[config.mk]
export PLATFORM = ihp-sg13g2
export DESIGN_NAME = fpu_round_pack
export DESIGN_NICKNAME = d
export VERILOG_FILES = /design/src/rtl/fpu_round_pack.sv
export SDC_FILE = /design/constraint.sdc
export NUM_CORES = 1
export LEC_CHECK = 0
export ABC_CLOCK_PERIOD_IN_PS = 3500
export BUFFER_PORTS_ARGS = -buffer_cell sg13g2_buf_2
export CAP_MARGIN = 20
export CORE_ASPECT_RATIO = 1.2
export CORE_MARGIN = 20
export CORE_UTILIZATION = 53
export CTS_CLUSTER_DIAMETER = 50
export CTS_CLUSTER_SIZE = 6
export DETAILED_ROUTE_END_ITERATION = 10
export PLACE_DENSITY_LB_ADDON = 0.15
export SETUP_SLACK_MARGIN = 0.1
export SKIP_CTS_REPAIR_TIMING = 1
export SLEW_MARGIN = 40
export SYNTH_ARGS = -nofsm -noshare
export SYNTH_HDL_FRONTEND = slang
export SYNTH_SLANG_ARGS = --single-unit
[constraint.sdc]
create_clock -name clk -period 3.5 [get_ports clk]
set_clock_uncertainty 0.15 [all_clocks]
set_input_delay 0.35 -clock clk [delete_from_list [all_inputs] [get_ports clk]]
set_output_delay 0.35 -clock clk [all_outputs]
set_load 0.005 [all_outputs]
[src/rtl/fpu_round_pack.sv]
// Round-and-pack back end for single-precision add: two-stage valid/ready pipe.
// Define FPU_ROUND_FLAGS_EN to add out_flags {NV,DZ,OF,UF,NX} and its registers.
module fpu_round_pack #(
    parameter logic [31:0] CANON_NAN = 32'h7FC0_0000
) (
    input  logic        clk,
    input  logic        rst_n,
    input  logic        in_valid,
    output logic        in_ready,
    input  logic        in_sign,
    input  logic [7:0]  in_exponent,
    input  logic [23:0] in_mantissa,
    input  logic [2:0]  in_guard,
    input  logic        in_nan,
    input  logic        in_inf,
    input  logic [2:0]  in_mode,
    output logic        out_valid,
    input  logic        out_ready,
    output logic [31:0] out_result
`ifdef FPU_ROUND_FLAGS_EN
    ,
    output logic [4:0]  out_flags
`endif
);

    localparam logic [2:0] RM_RNE = 3'd0;
    localparam logic [2:0] RM_RTZ = 3'd1;
    localparam logic [2:0] RM_RDN = 3'd2;
    localparam logic [2:0] RM_RUP = 3'd3;
    localparam logic [2:0] RM_RMM = 3'd4;

    logic        s1_v_q, s1_v_d;
    logic        s2_v_q, s2_v_d;
    logic        s1_adv, s2_adv, in_fire;

    logic        s1_sign_q, s1_sign_d;
    logic [7:0]  s1_exp_q, s1_exp_d;
    logic [24:0] s1_sig_q, s1_sig_d;
    logic [2:0]  s1_mode_q, s1_mode_d;
    logic        s1_nan_q, s1_nan_d;
    logic        s1_inf_q, s1_inf_d;
    logic        s1_zero_q, s1_zero_d;
    logic [31:0] s2_res_q, s2_res_d;
`ifdef FPU_ROUND_FLAGS_EN
    logic        s1_nx_q, s1_nx_d;
    logic [4:0]  s2_flg_q, s2_flg_d;
`endif

    logic        inexact, incr;
    logic [2:0]  mode_n;

    logic        carry, ovf;
    logic [23:0] sig;
    logic [8:0]  exp9;
    logic [7:0]  exp_f;
    logic [31:0] inf_w, max_w, ovf_w;

    assign s2_adv     = !s2_v_q || out_ready;
    assign s1_adv     = !s1_v_q || s2_adv;
    assign in_ready   = s1_adv;
    assign in_fire    = in_valid && in_ready;
    assign out_valid  = s2_v_q;
    assign out_result = s2_res_q;
`ifdef FPU_ROUND_FLAGS_EN
    assign out_flags  = s2_flg_q;
`endif

    always_comb begin
        inexact = |in_guard;
        mode_n  = (in_mode > RM_RMM) ? RM_RNE : in_mode;
        incr    = 1'b0;
        unique case (mode_n)
            RM_RTZ:  incr = 1'b0;
            RM_RDN:  incr = in_sign && inexact;
            RM_RUP:  incr = !in_sign && inexact;
            RM_RMM:  incr = in_guard[2];
            default: incr = in_guard[2] && (|in_guard[1:0] || in_mantissa[0]);
        endcase
    end

    always_comb begin
        s1_v_d    = s1_v_q;
        s1_sign_d = s1_sign_q;
        s1_exp_d  = s1_exp_q;
        s1_sig_d  = s1_sig_q;
        s1_mode_d = s1_mode_q;
        s1_nan_d  = s1_nan_q;
        s1_inf_d  = s1_inf_q;
        s1_zero_d = s1_zero_q;
`ifdef FPU_ROUND_FLAGS_EN
        s1_nx_d   = s1_nx_q;
`endif
        if (s1_adv) s1_v_d = in_fire;
        if (in_fire) begin
            s1_sign_d = in_sign;
            s1_exp_d  = in_exponent;
            s1_sig_d  = {1'b0, in_mantissa} + {24'd0, incr};
            s1_mode_d = mode_n;
            s1_nan_d  = in_nan;
            s1_inf_d  = in_inf;
            s1_zero_d = (in_mantissa == 24'd0) && !inexact;
`ifdef FPU_ROUND_FLAGS_EN
            s1_nx_d   = inexact;
`endif
        end
    end

    // Carry-out renormalises by one place; overflow picks inf or max-finite by direction.
    always_comb begin
        carry = s1_sig_q[24];
        sig   = carry ? s1_sig_q[24:1] : s1_sig_q[23:0];
        exp9  = {1'b0, s1_exp_q} + {8'd0, carry};
        ovf   = exp9 >= 9'd255;
        exp_f = sig[23] ? exp9[7:0] : 8'd0;
        inf_w = {s1_sign_q, 8'hFF, 23'd0};
        max_w = {s1_sign_q, 8'hFE, {23{1'b1}}};
        ovf_w = inf_w;
        unique case (s1_mode_q)
            RM_RTZ:  ovf_w = max_w;
            RM_RDN:  ovf_w = s1_sign_q ? inf_w : max_w;
            RM_RUP:  ovf_w = s1_sign_q ? max_w : inf_w;
            default: ovf_w = inf_w;
        endcase
    end

    always_comb begin
        s2_v_d   = s2_v_q;
        s2_res_d = s2_res_q;
`ifdef FPU_ROUND_FLAGS_EN
        s2_flg_d = s2_flg_q;
`endif
        if (s2_adv) s2_v_d = s1_v_q;
        if (s2_adv && s1_v_q) begin
            if (s1_nan_q) begin
                s2_res_d = CANON_NAN;
            end else if (s1_inf_q) begin
                s2_res_d = inf_w;
            end else if (ovf) begin
                s2_res_d = ovf_w;
            end else if (s1_zero_q) begin
                s2_res_d = {s1_sign_q, 31'd0};
            end else begin
                s2_res_d = {s1_sign_q, exp_f, sig[22:0]};
            end
`ifdef FPU_ROUND_FLAGS_EN
            if (s1_nan_q || s1_inf_q) begin
                s2_flg_d = 5'b00000;
            end else if (ovf) begin
                s2_flg_d = 5'b00101;
            end else if (s1_zero_q) begin
                s2_flg_d = 5'b00000;
            end else begin
                s2_flg_d = {3'b000, s1_nx_q && (exp_f == 8'd0), s1_nx_q};
            end
`endif
        end
    end

    always_ff @(posedge clk or negedge rst_n) begin
        if (!rst_n) begin
            s1_v_q    <= 1'b0;
            s2_v_q    <= 1'b0;
            s1_sign_q <= 1'b0;
            s1_exp_q  <= 8'd0;
            s1_sig_q  <= 25'd0;
            s1_mode_q <= RM_RNE;
            s1_nan_q  <= 1'b0;
            s1_inf_q  <= 1'b0;
            s1_zero_q <= 1'b0;
            s2_res_q  <= 32'd0;
`ifdef FPU_ROUND_FLAGS_EN
            s1_nx_q   <= 1'b0;
            s2_flg_q  <= 5'd0;
`endif
        end else begin
            s1_v_q    <= s1_v_d;
            s2_v_q    <= s2_v_d;
            s1_sign_q <= s1_sign_d;
            s1_exp_q  <= s1_exp_d;
            s1_sig_q  <= s1_sig_d;
            s1_mode_q <= s1_mode_d;
            s1_nan_q  <= s1_nan_d;
            s1_inf_q  <= s1_inf_d;
            s1_zero_q <= s1_zero_d;
            s2_res_q  <= s2_res_d;
`ifdef FPU_ROUND_FLAGS_EN
            s1_nx_q   <= s1_nx_d;
            s2_flg_q  <= s2_flg_d;
`endif
        end
    end

endmodule

==> qor.csv, run 1 <==
stage;metric;value;unit
run_status;status;finished, violations left;
run_status;failing checks;fanout limit;
layout;footprint of the multi-input gates;3640;um2
synth;distinct cell type count after synthesis;30;
layout;Syn-to-layout area delta;14.6;%
clocking;worst-skew pair later-pin latency;0.33;ns
power;Overall Power;2.26;mW
timing;Final setup violation count;0;
floorplanning;Die Span Y;173;um
synth;Synth area leaders;dfrbpq_1, mux2_1, nand2_1, nand3_1, o21ai_1;
layout;# fillers;737;
detailed_routing;WL final;15.1;mm
synth;mapped cell area;7810;um2
power;Pwr Density;253;nW/um2
timing;Max-slew headroom;83.8;%
critical_path;CP peak stage delay;0.20;ns
global_routing;largest net degree at the start of global routing;17;
synth;Yosys top cell area share;46.4;%
detailed_routing;Vias;3770;
layout;Final nets;646;
detailed_routing;Metal3 wire length;6.74;mm
layout;share of the core filled with cells;63.1;%
layout;Finished Cell Area;8950;um2
synth;Post-Syn Instances;497;
timing;FMAX;580;MHz
timing;period utilization;49.3;%
critical_path;crit path DAT;1.78;ns
detailed_routing;DRT iter0 DRCs;147;
critical_path;CP Capture Type;flop;
global_routing;global route overflow;0;
power;Lkg Pwr;379;nW
global_routing;first-pass GRT wire length;24.3;mm
synth;yosys warns;1;
floorplanning;tap cell count;0;
synth;register bit total from synthesis;74;
detailed_routing;wire per inst;25.0;um
layout;share of layout cells above drive strength 1;16.2;%
floorplanning;die area;26100;um2
timing;pins over their fanout limit;1;
layout;n_diodes;0;
synth;Syn Area/Cell;15.7;um2
critical_path;Worst Path Class, Setup;reg -> reg;
synth;post-synth top area cell;dfrbpq_1;
synth;post-synthesis sequential area ratio;46.4;%
placed_design;placed cell count;582;
flow_run;max-cap violations;0;
floorplanning;Boundary Pins;79;
synth;Post-synth top cells;dfrbpq_1, nand2_1, nand3_1, mux2_1;
detailed_routing;Via density;6.23;
synth;syn_nets;542;
global_routing;All-Layer GR Usage;8.04;%
detailed_routing;drt first pass iters;5;
detailed_routing;Routed Antenna Nets;0;
critical_path;Reg2Reg Capture Point;s1_sig_q[5];
layout;Reg area;3630;um2
critical_path;CP Cell Sequence;nand3b_1 > nand2_1 > buf_1 > buf_1 > buf_1 > buf_1 > nor3_1 > a21oi_1 > nand3_1;
detailed_routing;DR WL Metal4;370;um
placed_design;placed instance area;8530;um2
critical_path;startpoint class of the critical path;flop;
placed_design;Place WS;1.55;ns
placed_design;I/O Buffers;78;
power;Max IR drop VDD;3.65;mV
clocking;H-Tree Depth;4;
hold_path;Hold Path Stages;2;
global_routing;initial antenna violation count;0;
clocking;clk slew on worst S/H paths;0.03;ns
hold_path;Min-Delay Endpoint;s1_v_q;
timing;final worst slack;1.77;ns
detailed_routing;DRC Markers;0;
global_routing;vias in the first global route;3895;
timing;setup TNS;0;ns
critical_path;startpoint of the worst-slack reg-to-reg timing path;out_valid;
placed_design;post-DP HPWL;12.1;mm
floorplanning;row cnt;34;
critical_path;reg2reg setup slack;1.77;ns
clocking;clock net sink count;74;
layout;Finished Layout Cells;605;
timing;final hold slack;0.0420;ns
timing;Tmin final;1.73;ns
critical_path;R2R depth;9;
synth;most frequent cell after synthesis;dfrbpq_1;
timing;unrepaired setup endpoints after global routing;no;
critical_path;crit path max fanout;8;
clocking;root buf cell;buf_4;
synth;Primary FF master, synth;dfrbpq_1;
hold_path;hold_sp;in_valid;
placed_design;global placer's final weighted congestion;0.522;
timing;Final Hold Vio Count;0;
clocking;CTS tree;built;
hold_path;worst hold-check path type;in -> reg;
critical_path;Critical-path top delay cell;dfrbpq_1;
floorplanning;Initial Util;55.0;%
detailed_routing;Metal2 wire length;7.99;mm
timing;Max Transition Viols Final;0;
critical_path;Worst Path Required;3.56;ns
floorplanning;Core ar.;14200;um2
clocking;CTS max path bufs;2;
critical_path;cell mode on critical path;buf_1;
floorplanning;die width;151;um
clocking;Num CTS Buffers;17;
timing;Tightest Pin Transition;0.406;ns
## worst max-delay path by stage
stage | start | to | depth (start not counted)
2_1_floorplan | in_mantissa[8] | s1_sig_q[23] | 6
3_3_place_gp | out_ready | s1_exp_q[4] | 8
3_5_place_dp | out_ready | s1_sig_q[5] | 10
4_1_cts | out_valid | s1_sig_q[5] | 9
5_1_grt | out_valid | s1_sig_q[5] | 9
6_report | out_valid | s1_sig_q[5] | 9
## final cells by class
class / instances / share of cell area (%)
Clock buffer: 17 / 4.38
Clock inverter: 6 / 0.365
Inverter: 37 / 2.25
Multi-Input combinational cell: 344 / 40.6
Sequential cell: 74 / 40.5
Timing Repair Buffer: 127 / 11.9
## metal layers
metal   global-route usage, %  part of all wire, %  vias up
Metal1                      -                    -     2009
Metal2                   19.8                   53     1700
Metal3                   12.7                   45       59
Metal4                  0.307                  2.4        2
Metal5                      0                0.060        -
## worst max-delay path, delay by kind of cell (launching register included)
kind                   cells  cell delay [ns]
and+or+nand+nor            4             0.52
buffers and inverters      4             0.67
DFF                        1             0.20
AOI/OAI and AO/OA          1             0.07
## placed cells by master, fill, tap and decap left out, drive strengths merged
cell type,instances
buf,144
dfrbpq,74
nand2,56
inv,43
nand3,42
mux2,40
o21ai,39
nand4,25
a22oi,25
nor3,21
and2,20
nor2,16
or4,9
nor4,8
nand2b,7
nor2b,6
a21oi,6
xor2,6
xnor2,4
a21o,3
nand3b,2
or2,2
or3,2
and4,2
and3,2
a221oi,1
## cell families after synthesis
logic type / Yosys count / share of synthesized area, %
and+or+nand+nor: 220 / 26.0
buffers and inverters: 79 / 7.02
AOI/OAI and AO/OA: 74 / 9.38
DFF: 74 / 46.4
muxes: 40 / 9.29
xor gates and xnor gates: 10 / 1.86
## sequential cells by signal, indices dropped and copies added (netlist names)
signal and flops:
out_result 32, out_valid 1, s1_exp_q 8, s1_inf_q 1, s1_mode_q 3, s1_nan_q 1
s1_sig_q 25, s1_sign_q 1, s1_v_q 1, s1_zero_q 1
## where the power goes
group          total (mW)  internal, mW  switching [mW]
clock network       0.572         0.349           0.222
registers            1.36          1.30          0.0603
logic               0.329         0.161           0.168
No activity file was read; power rests on OpenSTA's default activity.
==> run 2: changes to the inputs <==
Settings changed: ABC_CLOCK_PERIOD_IN_PS 3500 to 1550, CORE_UTILIZATION 53 to 52.
Clock period 3.5 ns to 1.55 ns, I/O delays scaled along.
==> run 2 against run 1 <==
Compared with the run above: the flow finishes with violations (hold timing, fanout limit); critical endpoint is now s1_sig_q[23]; global-route usage grew 0.071 points; combinational power grew to 2.8 times the previous value; highest routed layer unchanged; die area grew 1.4%; largest cell class unchanged; critical path depth shrank 1; non-clock buffer count grew 79; register-to-register slack lost 1.6 ns; sequential share of layout area shrank 4.8 points; clock power grew 120%.
==> qor.csv, run 2 (synthesis results as in run 1) <==
stage;metric;value;unit;change
clocking;Num CTS Buffers;17;;unchanged
critical_path;Critical-path top delay cell;dlygate4sd3_1;;
critical_path;CP Cell Sequence;dlygate4sd3_1 > buf_2 > nand4_1 > nor4_2 > nand4_1 > buf_1 > or4_1 > nand4_1;;
layout;n_diodes;0;;unchanged
critical_path;crit path max fanout;6;;-2
hold_path;Min-Delay Endpoint;s1_sig_q[19];;
placed_design;global placer's final weighted congestion;0.527;;+0.86%
layout;# fillers;699;;-5.2%
power;Lkg Pwr;330;nW;-13%
placed_design;I/O Buffers;78;;unchanged
critical_path;R2R depth;9;;unchanged
hold_path;worst hold-check path type;in -> reg;;
critical_path;crit path DAT;1.46;ns;-0.32 ns
detailed_routing;DRT iter0 DRCs;200;;+36%
clocking;clock net sink count;74;;unchanged
critical_path;Worst Path Class, Setup;in -> reg;;
timing;unrepaired setup endpoints after global routing;no;;
detailed_routing;Metal2 wire length;9.02;mm;+13%
layout;commonest non-fill, non-tap cell in the layout;buf_2;;
clocking;CTS tree;built;;
timing;period utilization;90.0;%;
detailed_routing;DR WL Metal4;652;um;+76%
power;Overall Power;5.25;mW;+130%
critical_path;startpoint class of the critical path;input port;;
critical_path;startpoint of the worst-slack reg-to-reg timing path;s1_exp_q[4];;
critical_path;Worst Path Required;1.61;ns;-1.95 ns
timing;pins over their fanout limit;1;;unchanged
timing;Final setup violation count;0;;unchanged
global_routing;initial antenna violation count;0;;unchanged
critical_path;crit path buf inv count;3;;-1
run_status;failing checks;hold timing, fanout limit;;
floorplanning;Boundary Pins;79;;unchanged
floorplanning;Initial Util;54.6;%;-0.47 points
layout;most frequent cells in the layout;buf_2, dfrbpq_1, nand2_1;;
global_routing;global route overflow;0;;unchanged
timing;Tmin final;1.40;ns;
floorplanning;die area;26500;um2;+1.4%
layout;Reg area;3630;um2;unchanged
floorplanning;Die Span Y;174;um;+0.74%
clocking;clk slew on worst S/H paths;0.03;ns;about the same
floorplanning;row cnt;34;;unchanged
layout;Final nets;725;;+12%
layout;Syn-to-layout area delta;30.0;%;
layout;share of layout cells above drive strength 1;18.1;%;+1.9 points
run_status;status;finished, violations left;;
detailed_routing;drt first pass iters;4;;-1
layout;max FFs per register;32;;unchanged
clocking;worst-skew pair later-pin latency;0.34;ns;about the same
clocking;CTS max path bufs;2;;unchanged
detailed_routing;Routed Antenna Nets;0;;unchanged
critical_path;Crit path depth;8;;-1
critical_path;reg2reg setup slack;0.18;ns;-1.59 ns
timing;Final Hold Vio Count;2;;+2
clocking;root buf cell;buf_4;;
power;Pwr Density;517;nW/um2;+100%
global_routing;vias in the first global route;4011;;+3.0%
hold_path;hold_sp;in_mantissa[18];;
critical_path;Reg2Reg Capture Point;out_result[7];;
critical_path;CP Capture Type;flop;;
global_routing;All-Layer GR Usage;8.11;%;+0.071 points
flow_run;max-cap violations;0;;unchanged
critical_path;cell family with most CP delay;simple AND/OR/NAND/NOR gates;;
timing;Max-slew headroom;83.4;%;-0.43 points
detailed_routing;Via density;6.11;;-1.9%
clocking;H-Tree Depth;4;;unchanged
floorplanning;tap cell count;0;;unchanged
global_routing;first-pass GRT wire length;25.0;mm;+2.9%
timing;setup TNS;0;ns;unchanged
timing;FMAX;717;MHz;
global_routing;largest net degree at the start of global routing;17;;unchanged
layout;footprint of the multi-input gates;3660;um2;+0.75%
timing;Tightest Pin Transition;0.417;ns;+0.0107 ns
detailed_routing;Vias;4181;;+11%
detailed_routing;wire per inst;24.5;um;-1.8%
detailed_routing;WL final;16.8;mm;+11%
detailed_routing;DRC Markers;0;;unchanged
hold_path;Hold Path Stages;4;;+2
power;Max IR drop VDD;5.96;mV;+63%
timing;final hold slack;-0.0124;ns;-0.0544 ns
critical_path;cell mode on critical path;nand4_1;;
timing;Max Transition Viols Final;0;;unchanged
placed_design;post-DP HPWL;12.8;mm;+5.6%
floorplanning;die width;152;um;+0.70%
critical_path;CP peak stage delay;0.34;ns;+0.14 ns
detailed_routing;Metal3 wire length;7.08;mm;+5.1%
floorplanning;Core ar.;14300;um2;+0.87%
-- run 2: cell types whose count changed in the layout (fill, tap and decap cells not counted), sizes merged --
| cell | change |
|---|---|
| dlygate4sd3 | +53 |
| buf | +26 |
-- run 2: routing by layer --
metal / track usage (%) / part of all wire [%] / vias up
Metal5: 0 / 0.11 / -
Metal4: 0.0689 / 3.9 / 3
Metal3: 12.5 / 42 / 117
Metal2: 20.9 / 54 / 1890
Metal1: - / - / 2171
-- run 2: worst max path at each step --
stage                    start       endpoint  slack [ns]
2_1_floorplan   in_mantissa[8]   s1_sig_q[23]        0.15
3_3_place_gp        in_mode[0]   s1_sig_q[14]        0.08
3_5_place_dp   in_mantissa[10]   s1_sig_q[20]        0.01
4_1_cts            s1_exp_q[5]  out_result[3]        0.09
5_1_grt        in_mantissa[17]   s1_sig_q[24]        0.07
6_report       in_mantissa[17]   s1_sig_q[23]        0.15
-- run 2: cell type report --
cell class	count	area share [%]
repair buffers	206	22.0
clock buffers	17	3.86
clock inverters	6	0.322
flip-flops and latches	74	35.7
inverters	37	1.98
multi-input cells	344	36.1
-- run 2: worst register-to-register path, stage delays in order (launching register included) --
cell and delay [ns]:
dfrbpq_1 0.23, nand3_1 0.15, nor3_2 0.14, buf_1 0.13, nor4_2 0.06, buf_1 0.10
buf_8 0.08, buf_2 0.10, nand2_1 0.05, a22oi_1 0.05
-- run 2: where the power goes --
group | internal, mW | total [mW] | switching, mW
Clock | 0.789 | 1.28 | 0.490
Combinational | 0.480 | 0.906 | 0.426
Sequential | 2.94 | 3.07 | 0.130
-- run 2: stage by stage --
stage               std cells  utilization, %  worst slack, ns  area, um2  hold slack [ns]
global route              684            70.9           0.0748      10200         0.000337
CTS                       631            64.7           0.0864       9260           -0.183
finish                    684            70.9            0.154      10200          -0.0124
detailed placement        608            61.7          0.00989       8830            0.130
global placement          605            61.6           0.0793       8810            0.121
floorplan                 497               -            0.152       7810            0.101
==> run 3: changes to the inputs <==
--- a/constraint.sdc
+++ b/constraint.sdc
@@ -3,3 +3,3 @@
 set_input_delay 0.155 -clock clk [delete_from_list [all_inputs] [get_ports clk]]
 set_output_delay 0.155 -clock clk [all_outputs]
-set_load 0.005 [all_outputs]
+set_load 0.05 [all_outputs]
==> run 3 against run 2 <==
Compared with the run above: clock power up 9%; first-iteration DRC count grew 3.0%; routed wire length shrank 2.7%; critical path depth is 2 higher; combinational power is 27% higher; utilization decreased by 1.4 points; global-route usage fell by 0.16 points; die area unchanged; the run still ends with hold timing, fanout limit unresolved; sequential power about the same.
==> qor.csv, run 3 (synthesis results as in run 1) <==
stage;metric;value;unit;change
critical_path;Worst Path Class, Setup;in -> reg;;
clocking;worst-skew pair later-pin latency;0.33;ns;about the same
floorplanning;die area;26500;um2;unchanged
floorplanning;Die Span Y;174;um;unchanged
layout;Final nets;716;;-1.2%
global_routing;first-pass GRT wire length;24.5;mm;-2.0%
layout;Finished Layout Cells;684;;unchanged
detailed_routing;Routed Antenna Nets;0;;unchanged
global_routing;largest net degree at the start of global routing;17;;unchanged
timing;Tmin final;1.39;ns;-0.00149 ns
timing;Max Transition Viols Final;0;;unchanged
clocking;root buf cell;buf_4;;
layout;max FFs per register;32;;unchanged
critical_path;startpoint class of the critical path;input port;;
clocking;clock net sink count;74;;unchanged
timing;pins over their fanout limit;1;;unchanged
placed_design;I/O Buffers;78;;unchanged
floorplanning;Boundary Pins;79;;unchanged
layout;n_diodes;0;;unchanged
layout;most frequent cells in the layout;buf_2, dfrbpq_1, buf_1;;
floorplanning;tap cell count;0;;unchanged
clocking;CTS tree;built;;
flow_run;max-cap violations;0;;unchanged
timing;setup TNS;0;ns;unchanged
placed_design;placed cell count;610;;+0.33%
hold_path;worst hold-check path type;in -> reg;;
detailed_routing;Via density;6.12;;about the same
timing;final hold slack;-0.00534;ns;+0.00709 ns
placed_design;global placer's final weighted congestion;0.546;;+3.6%
placed_design;post-DP HPWL;12.6;mm;-1.5%
global_routing;All-Layer GR Usage;7.95;%;-0.16 points
critical_path;crit path DAT;1.45;ns;about the same
timing;Final setup violation count;0;;unchanged
power;Max IR drop VDD;15.4;mV;+160%
detailed_routing;drt first pass iters;4;;unchanged
layout;share of layout cells above drive strength 1;18.1;%;unchanged
layout;Syn-to-layout area delta;27.3;%;
detailed_routing;DRC Markers;0;;unchanged
global_routing;initial antenna violation count;0;;unchanged
clocking;Num CTS Buffers;17;;unchanged
timing;period utilization;89.9;%;-0.096 points
power;Lkg Pwr;342;nW;+3.6%
global_routing;vias in the first global route;3941;;-1.7%
critical_path;CP Capture Type;flop;;
timing;Max-slew headroom;85.4;%;+2.0 points
run_status;failing checks;hold timing, fanout limit;;
clocking;clk slew on worst S/H paths;0.03;ns;about the same
floorplanning;row cnt;34;;unchanged
detailed_routing;wire per inst;23.8;um;-2.7%
clocking;CTS max path bufs;2;;unchanged
global_routing;global route overflow;0;;unchanged
timing;FMAX;717;MHz;+0.11%
layout;commonest non-fill, non-tap cell in the layout;buf_2;;
floorplanning;Core ar.;14300;um2;unchanged
detailed_routing;Vias;4184;;+0.072%
floorplanning;die width;152;um;unchanged
detailed_routing;DRT iter0 DRCs;206;;+3.0%
power;Pwr Density;564;nW/um2;+8.9%
timing;Final Hold Vio Count;2;;unchanged
run_status;status;finished, violations left;;
clocking;H-Tree Depth;4;;unchanged
detailed_routing;WL final;16.3;mm;-2.7%
placed_design;placed instance area;8770;um2;-0.76%
critical_path;Worst Path Required;1.61;ns;about the same
floorplanning;Initial Util;54.6;%;unchanged
layout;Finished Cell Area;9940;um2;-2.0%
timing;Tightest Pin Transition;0.367;ns;-0.0502 ns
timing;unrepaired setup endpoints after global routing;no;;
critical_path;crit path max fanout;8;;+2
-- run 3: worst max-delay path, cell delays in order --
cell and delay (ns):
dlygate4sd3_1 0.36, buf_2 0.09, xnor2_1 0.09, nor2_1 0.11
nor3_1 0.07, buf_2 0.11, buf_2 0.10, buf_2 0.12
or4_1 0.20, nand3_1 0.05
-- run 3: layout make-up --
type	count	area [um2]
inverter	37	201
fill	682	4370
sequential	74	3630
clock inverter	6	32.7
timing repair buffer	197	1970
clock buffer	26	457
multi-input combinational	344	3650
-- run 3: final timing paths --
kind	from	end	slack, ns	cells past startpoint
setup reg to reg	s1_exp_q[4]	out_result[3]	0.19	6
hold / removal	in_mantissa[14]	s1_sig_q[14]	-0.005	5
max in group asynchronous	rst_n	out_result[29]	0.54	4
min in group asynchronous	rst_n	s1_sig_q[11]	0.27	2
setup / recovery	in_sign	s1_sig_q[8]	0.16	10
hold reg to reg	out_result[31]	out_result[31]	0.14	2
-- run 3: metrics by stage --
step	total power [mW]	util (%)	hold WS, ns	setup WS [ns]
floorplan	3.84	-	0.0937	0.0440
global placement	4.15	61.2	0.123	0.0613
detailed placement	4.18	61.2	0.132	0.0432
CTS	5.56	64.7	-0.175	0.0550
global route	5.82	69.5	0.000798	0.103
finish	5.61	69.5	-0.00534	0.156
-- run 3: where the power goes --
part           switching (mW)  internal [mW]  total, mW
registers               0.132           2.94       3.07
logic                   0.700          0.451       1.15
clock network           0.532          0.853       1.39
-- run 3: routing by layer --
metal   wire length, um  GRT usage [%]
Metal4              763         0.0862
Metal5               19              0
Metal3             7220           12.6
Metal2             8310           20.0
